<file path="src/rtl/hpm_event_collector.sv">
// Converts per-cycle event occurrence counts into 1-bit-per-cycle increment pulses for hpm_counters.
// Each event has a saturating pending accumulator; dropped occurrences raise a sticky lost flag.
module hpm_event_collector #(
    parameter int unsigned HPM_NUM_EVENTS = 28,
    parameter int unsigned CNT_W          = 2,
    parameter int unsigned PEND_W         = 4
) (
    input  logic                             clk_i,
    input  logic                             rstn_i,
    input  logic [HPM_NUM_EVENTS*CNT_W-1:0]  event_cnt_i,
    input  logic                             clear_i,
    output logic [HPM_NUM_EVENTS:1]          events_o,
    output logic [HPM_NUM_EVENTS:1]          lost_o,
    output logic                             busy_o
);

    localparam logic [PEND_W:0] PendMax = (PEND_W + 1)'({PEND_W{1'b1}});

    logic [HPM_NUM_EVENTS:1] pend_nz;

    for (genvar e = 1; e <= HPM_NUM_EVENTS; e++) begin : g_evt
        logic [PEND_W-1:0] pend_q, pend_d;
        logic              events_q, events_d;
        logic              lost_q, lost_d;
        logic [PEND_W:0]   sum;
        logic [PEND_W:0]   rem;
        logic              emit;

        // One bit wider than the accumulator so pend + cnt never wraps.
        always_comb begin
            sum      = {1'b0, pend_q} + (PEND_W + 1)'(event_cnt_i[(e-1)*CNT_W +: CNT_W]);
            emit     = (sum != '0);
            rem      = sum - (PEND_W + 1)'(emit);
            pend_d   = rem[PEND_W-1:0];
            events_d = emit;
            lost_d   = lost_q;
            if (rem > PendMax) begin
                pend_d = '1;
                lost_d = 1'b1;
            end
            if (clear_i) begin
                pend_d   = '0;
                events_d = 1'b0;
                lost_d   = 1'b0;
            end
        end

        always_ff @(posedge clk_i or negedge rstn_i) begin
            if (!rstn_i) begin
                pend_q   <= '0;
                events_q <= 1'b0;
                lost_q   <= 1'b0;
            end else begin
                pend_q   <= pend_d;
                events_q <= events_d;
                lost_q   <= lost_d;
            end
        end

        assign events_o[e] = events_q;
        assign lost_o[e]   = lost_q;
        assign pend_nz[e]  = |pend_q;
    end

    assign busy_o = |pend_nz;

endmodule

</file>
<file path="config.mk">
export PLATFORM = asap7
export DESIGN_NAME = hpm_event_collector
export DESIGN_NICKNAME = d
export VERILOG_FILES = /design/src/rtl/hpm_event_collector.sv
export SDC_FILE = /design/constraint.sdc
export NUM_CORES = 1
export LEC_CHECK = 0
export BUFFER_PORTS_ARGS = -buffer_cell BUFx2_ASAP7_75t_R
export CORE_MARGIN = 2
export CORE_UTILIZATION = 54
export CORNER = WC
export DETAILED_ROUTE_END_ITERATION = 8
export PLACE_DENSITY = 0.75
export SYNTH_ARGS = -nofsm -noshare
export SYNTH_HDL_FRONTEND = slang
export SYNTH_SLANG_ARGS = --single-unit
</file>
<file path="constraint.sdc">
# times in ps, capacitances in fF
create_clock -name clk_i -period 570 [get_ports clk_i]
set_input_delay 0 -clock clk_i [delete_from_list [all_inputs] [get_ports clk_i]]
set_output_delay 0 -clock clk_i [all_outputs]
set_load 0.5 [all_outputs]
</file>
==> results of run 1 <==
==> registers in the layout, indices dropped and copies added, names as in the netlist <==
| signal | flops |
|---|---|
| g_evt.lost_q | 28 |
| g_evt.events_q | 28 |
| g_evt.pend_q | 112 |
==> cell families after synthesis <==
| kind of cell | Yosys count | share of synthesized area (%) |
|---|---|---|
| AOI/OAI and AO/OA | 300 | 20.1 |
| buffers and inverters | 328 | 11.4 |
| and+or+nand+nor | 400 | 22.1 |
| adders and majority gates | 28 | 3.51 |
| DFF | 168 | 39.1 |
| xor gates and xnor gates | 38 | 3.74 |
| other | 1 | 0.0269 |
==> synth_stat cells (all sizes together) <==
master,n
AND2,45
AND3,51
AND4,35
AND5,14
AO21,79
AO22,5
AO221,6
AO32,11
AOI21,34
AOI211,16
BUF,120
DFFASRHQN,168
FA,28
INV,208
NAND2,58
NOR2,97
OA21,78
OA211,33
OAI21,37
OAI22,1
OR2,30
OR3,64
OR4,6
TIEHI,1
XNOR2,29
XOR2,9
==> cells in the final DEF (no fill, tap or decap), drive strengths merged, types with 29 or more instances in the layout <==
cell type / count
OR3: 64
AND3: 51
NOR2: 97
OA21: 78
AND4: 35
OAI21: 37
OA211: 33
DFFASRHQN: 168
XNOR2: 29
INV: 216
TIEHI: 168
NAND2: 58
AO21: 79
AOI21: 34
OR2: 30
BUF: 270
AND2: 45
==> power by group through the flow <==
| stage | registers (uW) | logic, uW | clock network (uW) |
|---|---|---|---|
| after floorplan | 257 | 307 | 0 |
| after global placement | 269 | 338 | 0 |
| after detailed placement | 270 | 342 | 0 |
| after CTS | 264 | 361 | 237 |
| after global routing | 267 | 382 | 247 |
| final | 264 | 363 | 234 |
==> worst min-delay path by stage <==
stage / end / slack, ps / cells past startpoint
finish: g_evt[1].pend_q[1] / 5 / 5
detailed placement: g_evt[7].lost_q / 28 / 1
global placement: g_evt[7].events_q / 29 / 1
global route: g_evt[7].pend_q[0] / 1 / 6
CTS: g_evt[24].pend_q[0] / 0.3 / 6
floorplan: g_evt[10].events_q / -28 / 0
==> per-stage QoR <==
stage | utilization, % | hold slack (ps) | area, sq um | worst slack (ps)
floorplan | - | -28.2 | 170 | 66.6
global route | 64.0 | 1.09 | 188 | 0.218
detailed placement | 59.4 | 28.1 | 174 | 45.3
global placement | 59.4 | 29.0 | 174 | 54.7
finish | 64.0 | 4.69 | 188 | 20.2
CTS | 63.9 | 0.350 | 188 | 12.6
==> layout make-up <==
cell class | instances | share of cell area, %
Tie cell | 168 | 3.91
Tap cell | 126 | 1.95
Clock buffer | 24 | 2.35
Inverter | 208 | 4.86
Clock inverter | 8 | 0.395
Timing Repair Buffer | 246 | 9.84
Sequential cell | 168 | 33.9
Multi-Input combinational cell | 766 | 42.8
==> what timing repair did <==
| action | 4_1_cts | 5_1_grt |
|---|---|---|
| setup buffers | 5 | 2 |
| setup endpoints to repair | 1 | 1 |
| hold endpoints to repair | 223 | 2 |
| hold buffers | 105 | 2 |
==> routing by layer <==
| metal | global-route usage (%) | up-vias |
|---|---|---|
| M4 | 2.11 | 77 |
| M7 | 0 | - |
| M2 | 19.9 | 6402 |
| M6 | 0 | 0 |
| M1 | - | 4501 |
| M5 | 2.04 | 0 |
| M3 | 18.0 | 661 |
==> critical path, stage by stage (launching register included) <==
cell and delay (ps):
DFFASRHQNx1 130, AND4x1 58, AND5x1 68, AND4x1 54
AND5x1 66, NAND2x1 16, BUFx2 30
==> impl.org, run 1 <==
** Power and ir drop
- For this design the total switching power over the nets is 326 uW.
- Worst IR Drop VDD :: 1.96 mV
- Power comes to approximately 860 uW.
- Combinational Power Share :: 42.1%
- For this design the static power due to leakage is 1.96 uW.
- Clock Power Share :: between 20% and 30%
- Of the total power, the share spent switching nets is between 30% and 40%.
- Dividing total power by cell area gives a power density of about 4600 mW/mm^2.
- Sequential share of power :: 30.7%
- The internal portion of the total power is approximately 530 uW.

** Synthesis
- Synth Instances :: between 1k and 1.5k
- Synthesized area per cell :: about 0.13 sq um
- Cell accounting for the most synthesized area :: DFFASRHQNx1
- Total number of yosys warnings :: 1
- Flop and latch count out of synthesis :: around 170
- Post-synthesis sequential area ratio :: between 30% and 40%
- Library cells used by synthesis :: 28
- After synthesis, the cell types taking the most area are DFFASRHQNx1 (39%), INVx1 (5.6%), NOR2x1 (5.2%).
- Yosys top cell area share :: 39.1%
- Summing every instance area after synthesis gives roughly 160 sq um.

** Global route
- Via count of the first global-routing pass :: roughly 11k
- Entering global routing, the biggest net connects just under 80 pins.
- Global-route usage over all layers :: approximately 8.7%
- First-pass GRT wire length :: approximately 5300 um
- Total congestion overflow :: 0

** Worst setup path
- Startpoint class of the critical path :: flip-flop
- Setup slack on the worst reg-to-reg path comes out at 29 ps.
- Crit path required time :: 570 ps
- Data on the critical path arrives at its endpoint at between 500 and 600 ps.
- Maximum fanout count along the critical path :: 8
- For the worst flop-to-flop path, the logic depth is 8.
- The worst setup path is captured at an output pin.
- By startpoint and endpoint, the worst setup path is classified as reg -> out.
- The endpoint identified for the worst register-to-register timing path is g_evt[20].pend_q[3].
- Capture point of the critical path :: busy_o
- Beginning of the worst register-to-register path :: g_evt[20].pend_q[0]
- Critical Path Start :: g_evt[17].pend_q[3]

** STA
- Slew @ Worst Pin :: between 200 and 250 ps
- Max-slew violation count :: 0
- For this run, the top clock speed supported by timing is around 1800 MHz.
- Final worst path period need :: 550 ps
- Adding up every negative setup slack in the final design gives 0 ps.
- Tcrit/Tclk final :: a little over nine tenths
- RSZ-0062 raised after global routing :: no
- Final hold vios :: 0
- Setup violations remaining at the end of the flow were counted as 0.
- Max-slew headroom :: about a quarter
- For the final database, setup skew stands at between 9 and 10 ps.

** CTS
- Root Driver :: BUFx4
- CTS H-tree lvls :: 4
- TritonCTS built the clock tree.
- The clock passes through at most 2 buffers.
- The tree built by TritonCTS fans out to between 150 and 200 sinks.
- Number of buffers added by the clock tree synthesis step :: 17
- Clock-pin slew was measured on the worst setup and hold paths at approximately 26 ps.
- The later pin in the worst-skew pair is clocked with a latency of between 100 and 150 ps.

** Floorplanning
- The floorplan step set the die width to about 21 um.
- Die footprint :: ~460 sq um
- The initialized floorplan defines 63 standard-cell rows.
- For this configuration, the core starts out at a cell density of a little under three fifths.
- Io pins :: 116
- Height of the die :: 21.4 um
- In this run the standard cell core region covers roughly 290 sq um.

** Placement
- At the end of routability-driven placement, the weighted congestion stood at 0.561.
- In this run, placement finished with an instance count of roughly 1.6k.
- Port Buf Inserts :: roughly 120
- Detailed placer's ending HPWL :: ~2400 um

** Detailed routing
- For this block, the routed nets add up to roughly 3200 um of wire.
- Detailed-routed wire length on M3 :: approximately 1700 um
- Detailed-route DRC error count :: 0
- Top Metal Used :: M5
- In the final routing, the length of wire on M2 measures between 1000 and 1500 um.
- Routed via count :: approximately 12k
- DRT antenna net count :: 0
- For this block, the initial DRC count from the detailed router was ~360.
- After detailed routing, the number of vias per cell comes to 6.79.
- Sum of M4 wire segment lengths after detailed routing :: roughly 290 um
- Routed length per placed instance :: between 1.5 and 2 um
- The first detailed-routing pass took 4 iterations.

** Min path
- In this run the most critical hold path is launched from event_cnt_i[1].
- The path class of the tightest hold or removal check is in -> reg.

** Layout
- Multi-input combinational cell area :: 80.6 sq um
- Registers take approximately 64 sq um.
- Share of layout cells above drive strength 1 :: 31.7%
- Antenna Cells :: 0
- Layout Nets :: approximately 1.7k
- Fill cells in the final layout number ~1.6k.
- Non-filler instance count after layout :: between 1.5k and 2k
- From synthesis to final layout, the design area changed by 15.5%.

** Run status
- The run finished with clean final reports.

** Run
- The tool flagged a number of max-cap violations equal to 0.
No activity file was read; power rests on OpenSTA's default activity.
==> inputs of run 2 (changes only) <==
Settings changed: PLACE_DENSITY 0.75 to 0.73.
==> impl.org, run 2 (synthesis results as in run 1) <==
** Run status
- Status :: completed (unchanged)

** Floorplanning
- The number of standard-cell rows in the floorplan came to 63 (unchanged).
- Io pins :: 116 (unchanged)
- Horizontal extent of the die :: 21.4 um (unchanged)
- The overall die area was 457 sq um (unchanged).
- The effective utilization at floorplan came to 55.4% (unchanged).
- The chip height was 21.4 um (unchanged).
- CORE AREA :: 294 sq um (unchanged)

** Detailed routing
- Routed length on M2 :: 1230 um (was 1190 um)
- Routed via count :: 11.8k (was 11.6k)
- DRT antenna net count :: 0 (unchanged)
- The highest layer used for signal routing is M5 (unchanged).
- Detailed-route DRC error count :: 0 (unchanged)
- Routed length per placed instance :: 1.91 um (was 1.89 um)
- Sum of M4 wire segment lengths after detailed routing :: 281 um (was 290 um)
- The first-iteration detailed-routing DRC count was 328 (was 361).
- Wire length reported by the detailed router :: 3290 um (was 3230 um)
- Detailed-routed wire length on M3 :: 1690 um (was 1670 um)
- Average via count per standard cell :: 6.84 (was 6.79)
- The first-pass detailed-route iteration total came to 4 (unchanged).

** Power and ir drop
- Power density cells :: 4600 mW/mm^2 (was 4580 mW/mm^2)
- The leakage power of the design is 1.96 uW (about the same).
- The sum of internal, switching and leakage power came to 867 uW (was 861 uW).
- Worst IR Drop VDD :: 2.39 mV (was 1.96 mV)

** Worst setup path
- Worst-case reg-to-reg path depth :: 7 (was 8)
- Startpoint class of the critical path :: flip-flop (unchanged)
- Maximum fanout count along the critical path :: 3 (was 8)
- Internal reg-to-reg setup slack :: 35 ps (was 29 ps)
- Slowest library cell on the worst path :: DFFASRHQNx1 (unchanged)
- Critical path endpoint category :: output pin (unchanged)
- The largest stage delay on the critical path came to 91 ps (was 130 ps).
- The launch point of the worst reg-to-reg path was g_evt[18].pend_q[0] (was g_evt[20].pend_q[0]).
- Crit-path cells: BUFx3, AND4x1, AND5x1, AND4x1, AND5x1, NAND2x1, BUFx2 (was AND4x1, AND5x1, AND4x1, AND5x1, NAND2x1, BUFx2).
- Crit path required time :: 570 ps (about the same)
- R2r endpoint :: g_evt[18].pend_q[2] (was g_evt[20].pend_q[3])
- The data arrival time of the critical path came to 547 ps (was 550 ps).
- Setup CP Type :: reg -> out (unchanged)

** STA
- The share of the cycle needed by the critical path after routing is 96.0% (was 96.4%).
- RSZ-0062 raised after global routing: no (unchanged).
- Final hold vios :: 0 (unchanged)
- The number of max-slew violations in the final report was 0 (unchanged).
- Count of endpoints failing setup in the final report :: 0 (unchanged)
- The post-layout minimum cycle time came to 547 ps (was 550 ps).
- Accumulated negative setup slack :: 0 ps (unchanged)
- The clock tree skew after final layout is 8.37 ps (was 9.75 ps).
- Maximum operating frequency :: 1830 MHz (was 1820 MHz)
- The max-slew headroom at the worst pin came to 37.8% (was 24.8%).
- Slew @ Worst Pin :: 199 ps (was 241 ps)

** Global route
- The overall global routing resource usage came to 8.67% (was 8.65%).
- First-pass GRT wire length :: 5220 um (was 5260 um)
- Total congestion overflow :: 0 (unchanged)
- The via count of the first global-routing pass was 10.6k (was 10.7k).
- The maximum number of pins on one net before global-route repair is 75 (was 77).

** Run
- Reported max-cap violation count :: 0 (unchanged)

** Placement
- Port Buf Inserts :: 115 (unchanged)
- Detailed placer's ending HPWL :: 2400 um (was 2370 um)
- The final weighted congestion in routability-driven placement was 0.549 (was 0.561).

** CTS
- Clock transition at path regs :: 25 ps (was 26 ps)
- Skew-Pair Late Insertion Delay :: 128 ps (about the same)
- The cell at the root of the clock tree is BUFx4 (unchanged).
- The maximum buffer depth of the clock tree was 2 (unchanged).
- Number of buffers added by the clock tree synthesis step :: 17 (unchanged)
- CTS tree :: done (unchanged)
- Num Clock Sinks :: 168 (unchanged)
- CTS H-tree lvls :: 4 (unchanged)

** Min path
- The hold path depth came to 6 (was 5).
- The startpoint of the worst hold path is event_cnt_i[12] (was event_cnt_i[1]).
- The endpoint of the worst hold path was g_evt[7].pend_q[0] (was g_evt[1].pend_q[1]).
- The worst min-delay path category was in -> reg (unchanged).

** Layout
- Number of flip-flops under the largest register name :: 112 (unchanged)
- The final layout net count came to 1,666 (was 1,662).
- The total of fill cells in the finished design is 1,640 (was 1,588).
- Layout area overhead :: 15.7% (was 15.5%)
- Reg with most FFs :: g_evt.pend_q (unchanged)
- Registers with the highest flip-flop counts :: g_evt.pend_q: 112 flops, g_evt.events_q: 28 flops, g_evt.lost_q: 28 flops (unchanged)
- The most common cell after layout, fill and taps aside was BUFx2 (unchanged).
- The count of antenna diodes in the layout is 0 (unchanged).
- Share of layout cells above drive strength 1 :: 31.8% (was 31.7%)
- Commonest cells after routing, fill and taps aside :: BUFx2 (241), INVx1 (207), DFFASRHQNx1 (168), TIEHIx1 (168), NOR2x1 (97) (was BUFx2 (240), INVx1 (207), DFFASRHQNx1 (168), TIEHIx1 (168), NOR2x1 (97))
-- run 2: changes by cell type in the layout (fill, tap and decap cells not counted), sizes merged --
cell  before  now
BUF      270  274
-- run 2: worst max-delay path by stage --
stage	cells after the start	start	to
after floorplan	7	g_evt[9].pend_q[0]	g_evt[9].pend_q[2]
after global placement	7	g_evt[9].pend_q[0]	g_evt[9].pend_q[2]
after detailed placement	7	g_evt[25].pend_q[0]	g_evt[25].pend_q[2]
after CTS	6	g_evt[20].pend_q[2]	busy_o
after global routing	7	g_evt[9].pend_q[0]	busy_o
final	7	g_evt[14].pend_q[0]	busy_o
-- run 2: through the flow --
| stage | instance area [sq um] | instances | setup slack (ps) | hold slack (ps) | utilization (%) |
|---|---|---|---|---|---|
| final | 188 | 1718 | 22.9 | 4.60 | 64.1 |
| after global routing | 188 | 1718 | 5.01 | 0.930 | 64.1 |
| after CTS | 188 | 1714 | 1.58 | 0.146 | 64.0 |
| after detailed placement | 175 | 1571 | 44.7 | 37.3 | 59.4 |
| after global placement | 175 | 1571 | 51.4 | 36.9 | 59.4 |
| after floorplan | 170 | 1430 | 66.6 | -28.2 | - |
-- run 2: cell type report --
cell class	count	area, sq um	area share (%)
inverters	208	9.14	4.85
tie cells	168	7.35	3.90
multi-input cells	766	80.6	42.7
well taps	126	3.67	1.95
repair buffers	250	18.8	9.96
flip-flops and latches	168	63.7	33.8
clock inverters	8	0.700	0.371
clock buffers	24	4.58	2.43
-- run 2: critical path: cells and delay by family (launching register included) --
family | cells | cell delay [ps]
AND/OR/NAND/NOR | 5 | 255
flip-flops | 1 | 91
buffers and inverters | 2 | 71
-- run 2: timing repair --
action	4_1_cts	5_1_grt
pin swaps	0	0
hold buffers	108	1
setup buffers	3	3
hold endpoints to repair	185	1
endpoints found under the setup margin	1	1
-- run 2: where the power goes --
part / internal (uW) / leakage, uW / switching [uW]
logic: 175 / 1.53 / 187
registers: 229 / 0.330 / 34.3
clock network: 135 / 0.104 / 105
-- run 2: routing by layer --
metal	global-route usage [%]	up-vias
M1	-	4508
M6	0	0
M4	2.09	90
M2	20.0	6567
M3	18.0	594
M7	0	-
M5	2.07	0
==> inputs of run 3 (changes only) <==
--- a/config.mk
+++ b/config.mk
@@ -7,4 +7,5 @@
 export LEC_CHECK = 0
 export BUFFER_PORTS_ARGS = -buffer_cell BUFx2_ASAP7_75t_R
+export CAP_MARGIN = 20
 export CORE_MARGIN = 2
 export CORE_UTILIZATION = 54
==> constraint.sdc (replaced) <==
# times in ps, capacitances in fF
create_clock -name clk_i -period 570 [get_ports clk_i]
set_input_delay 114 -clock clk_i [delete_from_list [all_inputs] [get_ports clk_i]]
set_output_delay 114 -clock clk_i [all_outputs]
set_load 0.5 [all_outputs]
==> impl.org, run 3 (synthesis results as in run 1) <==
** Run status
- Status :: finished with violations (was completed)
- Violated checks :: setup timing

** Worst setup path
- Critical Path Start :: g_evt[5].pend_q[3] (was g_evt[14].pend_q[0])
- Delay-heaviest family, CP :: simple AND/OR/NAND/NOR gates (unchanged)
- The length in cells of the worst reg-to-reg path was 7 (unchanged).
- Setup CP Type :: reg -> out (unchanged)
- The largest stage delay on the critical path is 88 ps (was 91 ps).
- The slowest library cell on the worst path was DFFASRHQNx1 (unchanged).
- The launch point of the worst reg-to-reg path was g_evt[22].pend_q[0] (was g_evt[18].pend_q[0]).
- The count of buffer and inverter cells on the critical path is 1 (was 2).
- The end of the worst register-to-register path is g_evt[22].pend_q[2] (was g_evt[18].pend_q[2]).
- Crit-path cells: AND4x1, AND5x1, AND5x1, AND4x1, NAND2x1, BUFx3 (was BUFx3, AND4x1, AND5x1, AND4x1, AND5x1, NAND2x1, BUFx2).
- Internal reg-to-reg setup slack :: 29 ps (was 35 ps)
- The required arrival time at the worst endpoint was 456 ps (was 570 ps).
- Critical Path Stages :: 6 (was 7)
- Startpoint class of the critical path :: flip-flop (unchanged)
- The nature of the critical path endpoint was an output pin (unchanged).
- The capture point of the critical path is busy_o (unchanged).
- Maximum fanout count along the critical path :: 2 (was 3)
- The data arrival time of the critical path is 510 ps (was 547 ps).

** Layout
- Layout area overhead :: 12.3% (was 15.7%)
- Sequential cell area :: 63.7 sq um (unchanged)
- Non-filler instance count after layout :: 1,644 (was 1,718)
- Reg with most FFs :: g_evt.pend_q (unchanged)
- The flip-flop count of the largest register, all copies and words added came to 112 (unchanged).
- Leading cell type in the layout, fill and taps excluded :: INVx1 (was BUFx2)
- The total of fill cells in the finished design came to 1,685 (was 1,640).
- Antenna Cells :: 0 (unchanged)
- Layout Nets :: 1,592 (was 1,666)
- The multi-input gate area in the final layout was 80.6 sq um (about the same).
- Share of layout cells above drive strength 1 :: 28.6% (was 31.8%)
- Registers with the highest flip-flop counts: g_evt.pend_q: 112 flops, g_evt.events_q: 28 flops, g_evt.lost_q: 28 flops (unchanged).
- Final design instance area without fill :: 183 sq um (was 188 sq um)
- Commonest cells after routing, fill and taps aside: INVx1 (207), BUFx2 (169), DFFASRHQNx1 (168), TIEHIx1 (168), NOR2x1 (97) (was BUFx2 (241), INVx1 (207), DFFASRHQNx1 (168), TIEHIx1 (168), NOR2x1 (97)).

** Global route
- The total congestion overflow is 0 (unchanged).
- The global-route wire length before repair is 5050 um (was 5220 um).
- Via count of the first global-routing pass :: 10.3k (was 10.6k)
- The overall global routing resource usage is 8.38% (was 8.67%).
- Maximum number of pins on one net before global-route repair :: 81 (was 75)

** CTS
- The latest clock arrival within the worst-skew pair is 126 ps (was 128 ps).
- The number of hold buffers added after CTS is 0 (was 108).
- Clock transition at path regs :: 23 ps (was 25 ps)
- The cell at the root of the clock tree is BUFx4 (unchanged).
- The clock tree from TritonCTS is done (unchanged).
- Num Clock Sinks :: 168 (unchanged)
- Clock tree buffer depth :: 2 (unchanged)
- Number of buffers added by the clock tree synthesis step :: 17 (unchanged)
- CTS H-tree lvls :: 4 (unchanged)

** Detailed routing
- Pre-Repair DR Iteration Count :: 4 (unchanged)
- DRT antenna net count :: 0 (unchanged)
- The total detailed-routing wirelength was 3150 um (was 3290 um).
- Detailed-routed wire length on M3 :: 1600 um (was 1690 um)
- The detailed-route vias per instance came to 6.87 (was 6.84).
- Detailed-route DRC error count :: 0 (unchanged)
- Routed via count :: 11.3k (was 11.8k)
- The routed length on M2 came to 1160 um (was 1230 um).
- Sum of M4 wire segment lengths after detailed routing :: 293 um (was 281 um)
- The mean routed wirelength per cell is 1.91 um (about the same).
- Detailed router's first-iteration violation count :: 286 (was 328)

** Power and ir drop
- Worst IR Drop VDD :: 2.45 mV (was 2.39 mV)
- The power per unit of standard cell area is 4650 mW/mm^2 (was 4600 mW/mm^2).
- Leakage power figure :: 1.90 uW (was 1.96 uW)

** Placement
- Detailed placer's ending HPWL :: 2420 um (was 2400 um)
- GPL Wtd Cong :: 0.553 (was 0.549)
- The total of buffers placed on input and output ports is 115 (unchanged).
- The standard cell area after detailed placement came to 177 sq um (was 175 sq um).
- Cell count after placement :: 1,597 (was 1,571)

** STA
- Max-slew headroom :: 31.7% (was 37.8%)
- The clock tree skew after final layout is 8.53 ps (was 8.37 ps).
- The number of hold violations in the final report was 0 (unchanged).
- The measured slew at the worst slew-check pin was 219 ps (was 199 ps).
- Count of endpoints failing setup in the final report :: 1 (was 0)
- Setup slack after layout :: -54.1 ps (was 22.9 ps)
- The number of max-slew violations in the final report came to 0 (unchanged).
- Maximum operating frequency :: 1600 MHz (was 1830 MHz)
- The post-layout minimum cycle time came to 624 ps (was 547 ps).
- RSZ-0062 raised after global routing :: yes (was no)
- Tcrit/Tclk final :: 109% (was 96.0%)

** Floorplanning
- Io pins :: 116 (unchanged)
- CORE AREA :: 294 sq um (unchanged)
- The horizontal extent of the die is 21.4 um (unchanged).
- The effective utilization at floorplan came to 55.4% (unchanged).
- The overall die area came to 457 sq um (unchanged).
- Count of standard-cell rows :: 63 (unchanged)
- The chip height was 21.4 um (unchanged).

** Run
- The number of max-cap violations is 0 (unchanged).

** Min path
- The worst min-delay path category was in -> async (was in -> reg).
## run 3: cell types whose count changed in the layout (fill, tap and decap cells not counted)
cell,previous run,this run
AND4x1,35,34
BUFx3,2,1
INVx3,3,5
BUFx2,241,169
BUFx5,4,3
BUFx8,5,3
AND4x2,0,1
BUFx6f,2,3
INVx5,1,0
## run 3: worst min-delay path by stage
stage	endpoint	slack, ps	start	cells past startpoint
finish	g_evt[19].events_q	4	rstn_i	1
global route	g_evt[19].events_q	2	rstn_i	1
CTS	g_evt[6].pend_q[3]	9	rstn_i	1
detailed placement	g_evt[3].lost_q	83	g_evt[3].lost_q	1
global placement	g_evt[3].lost_q	84	g_evt[3].lost_q	1
floorplan	g_evt[17].lost_q	80	g_evt[17].lost_q	1
## run 3: per-layer routing
layer  share of wire [%]  GRT usage [%]  vias up
M7                     0              0        -
M6                     0              0        0
M5                   3.1           2.13        0
M4                   9.3           2.42       81
M3                    51           17.2      587
M2                    37           19.1     6269
M1                     -              -     4359
## run 3: area by class of cell
| cell class | instances | share of cell area (%) |
|---|---|---|
| multi-input cells | 766 | 44.1 |
| flip-flops and latches | 168 | 34.8 |
| repair buffers | 176 | 7.27 |
| inverters | 208 | 5.00 |
| tie cells | 168 | 4.02 |
| clock buffers | 23 | 2.41 |
| well taps | 126 | 2.01 |
| clock inverters | 9 | 0.407 |
## run 3: worst reg2reg max path, stage delays in order (launching register included)
cell and delay, ps:
DFFASRHQNx1 105, INVx1 26, NAND2x1 21, FAx1 143, NOR2x1 90, XNOR2x2 60, AO221x1 35, AND2x2 29
## run 3: report_power, final
part           internal, uW  leakage [uW]  total [uW]  switching (uW)
Sequential              229         0.330         258            28.8
Clock                   130         0.101         233             103
Combinational           168          1.47         359             189
Total                   527          1.90         850             321
## run 3: timing repair
action                                  CTS  global route
setup buffers                            13             2
cloned                                    0             0
pin swaps                                 5             5
endpoints found under the setup margin    1             1
resized for setup                         2             0
## run 3: through the flow
| step | setup TNS, ps | setup WS, ps | util, % | total power, uW | hold WS [ps] |
|---|---|---|---|---|---|
| global route | -70.9 | -70.9 | 62.2 | 884 | 1.64 |
| CTS | -58.2 | -58.2 | 62.2 | 853 | 9.41 |
| finish | -54.1 | -54.1 | 62.2 | 850 | 3.62 |
| global placement | 0 | 18.9 | 60.1 | 611 | 84.0 |
| floorplan | 0 | 66.6 | - | 564 | 79.6 |
| detailed placement | 0 | 16.5 | 60.1 | 616 | 83.4 |
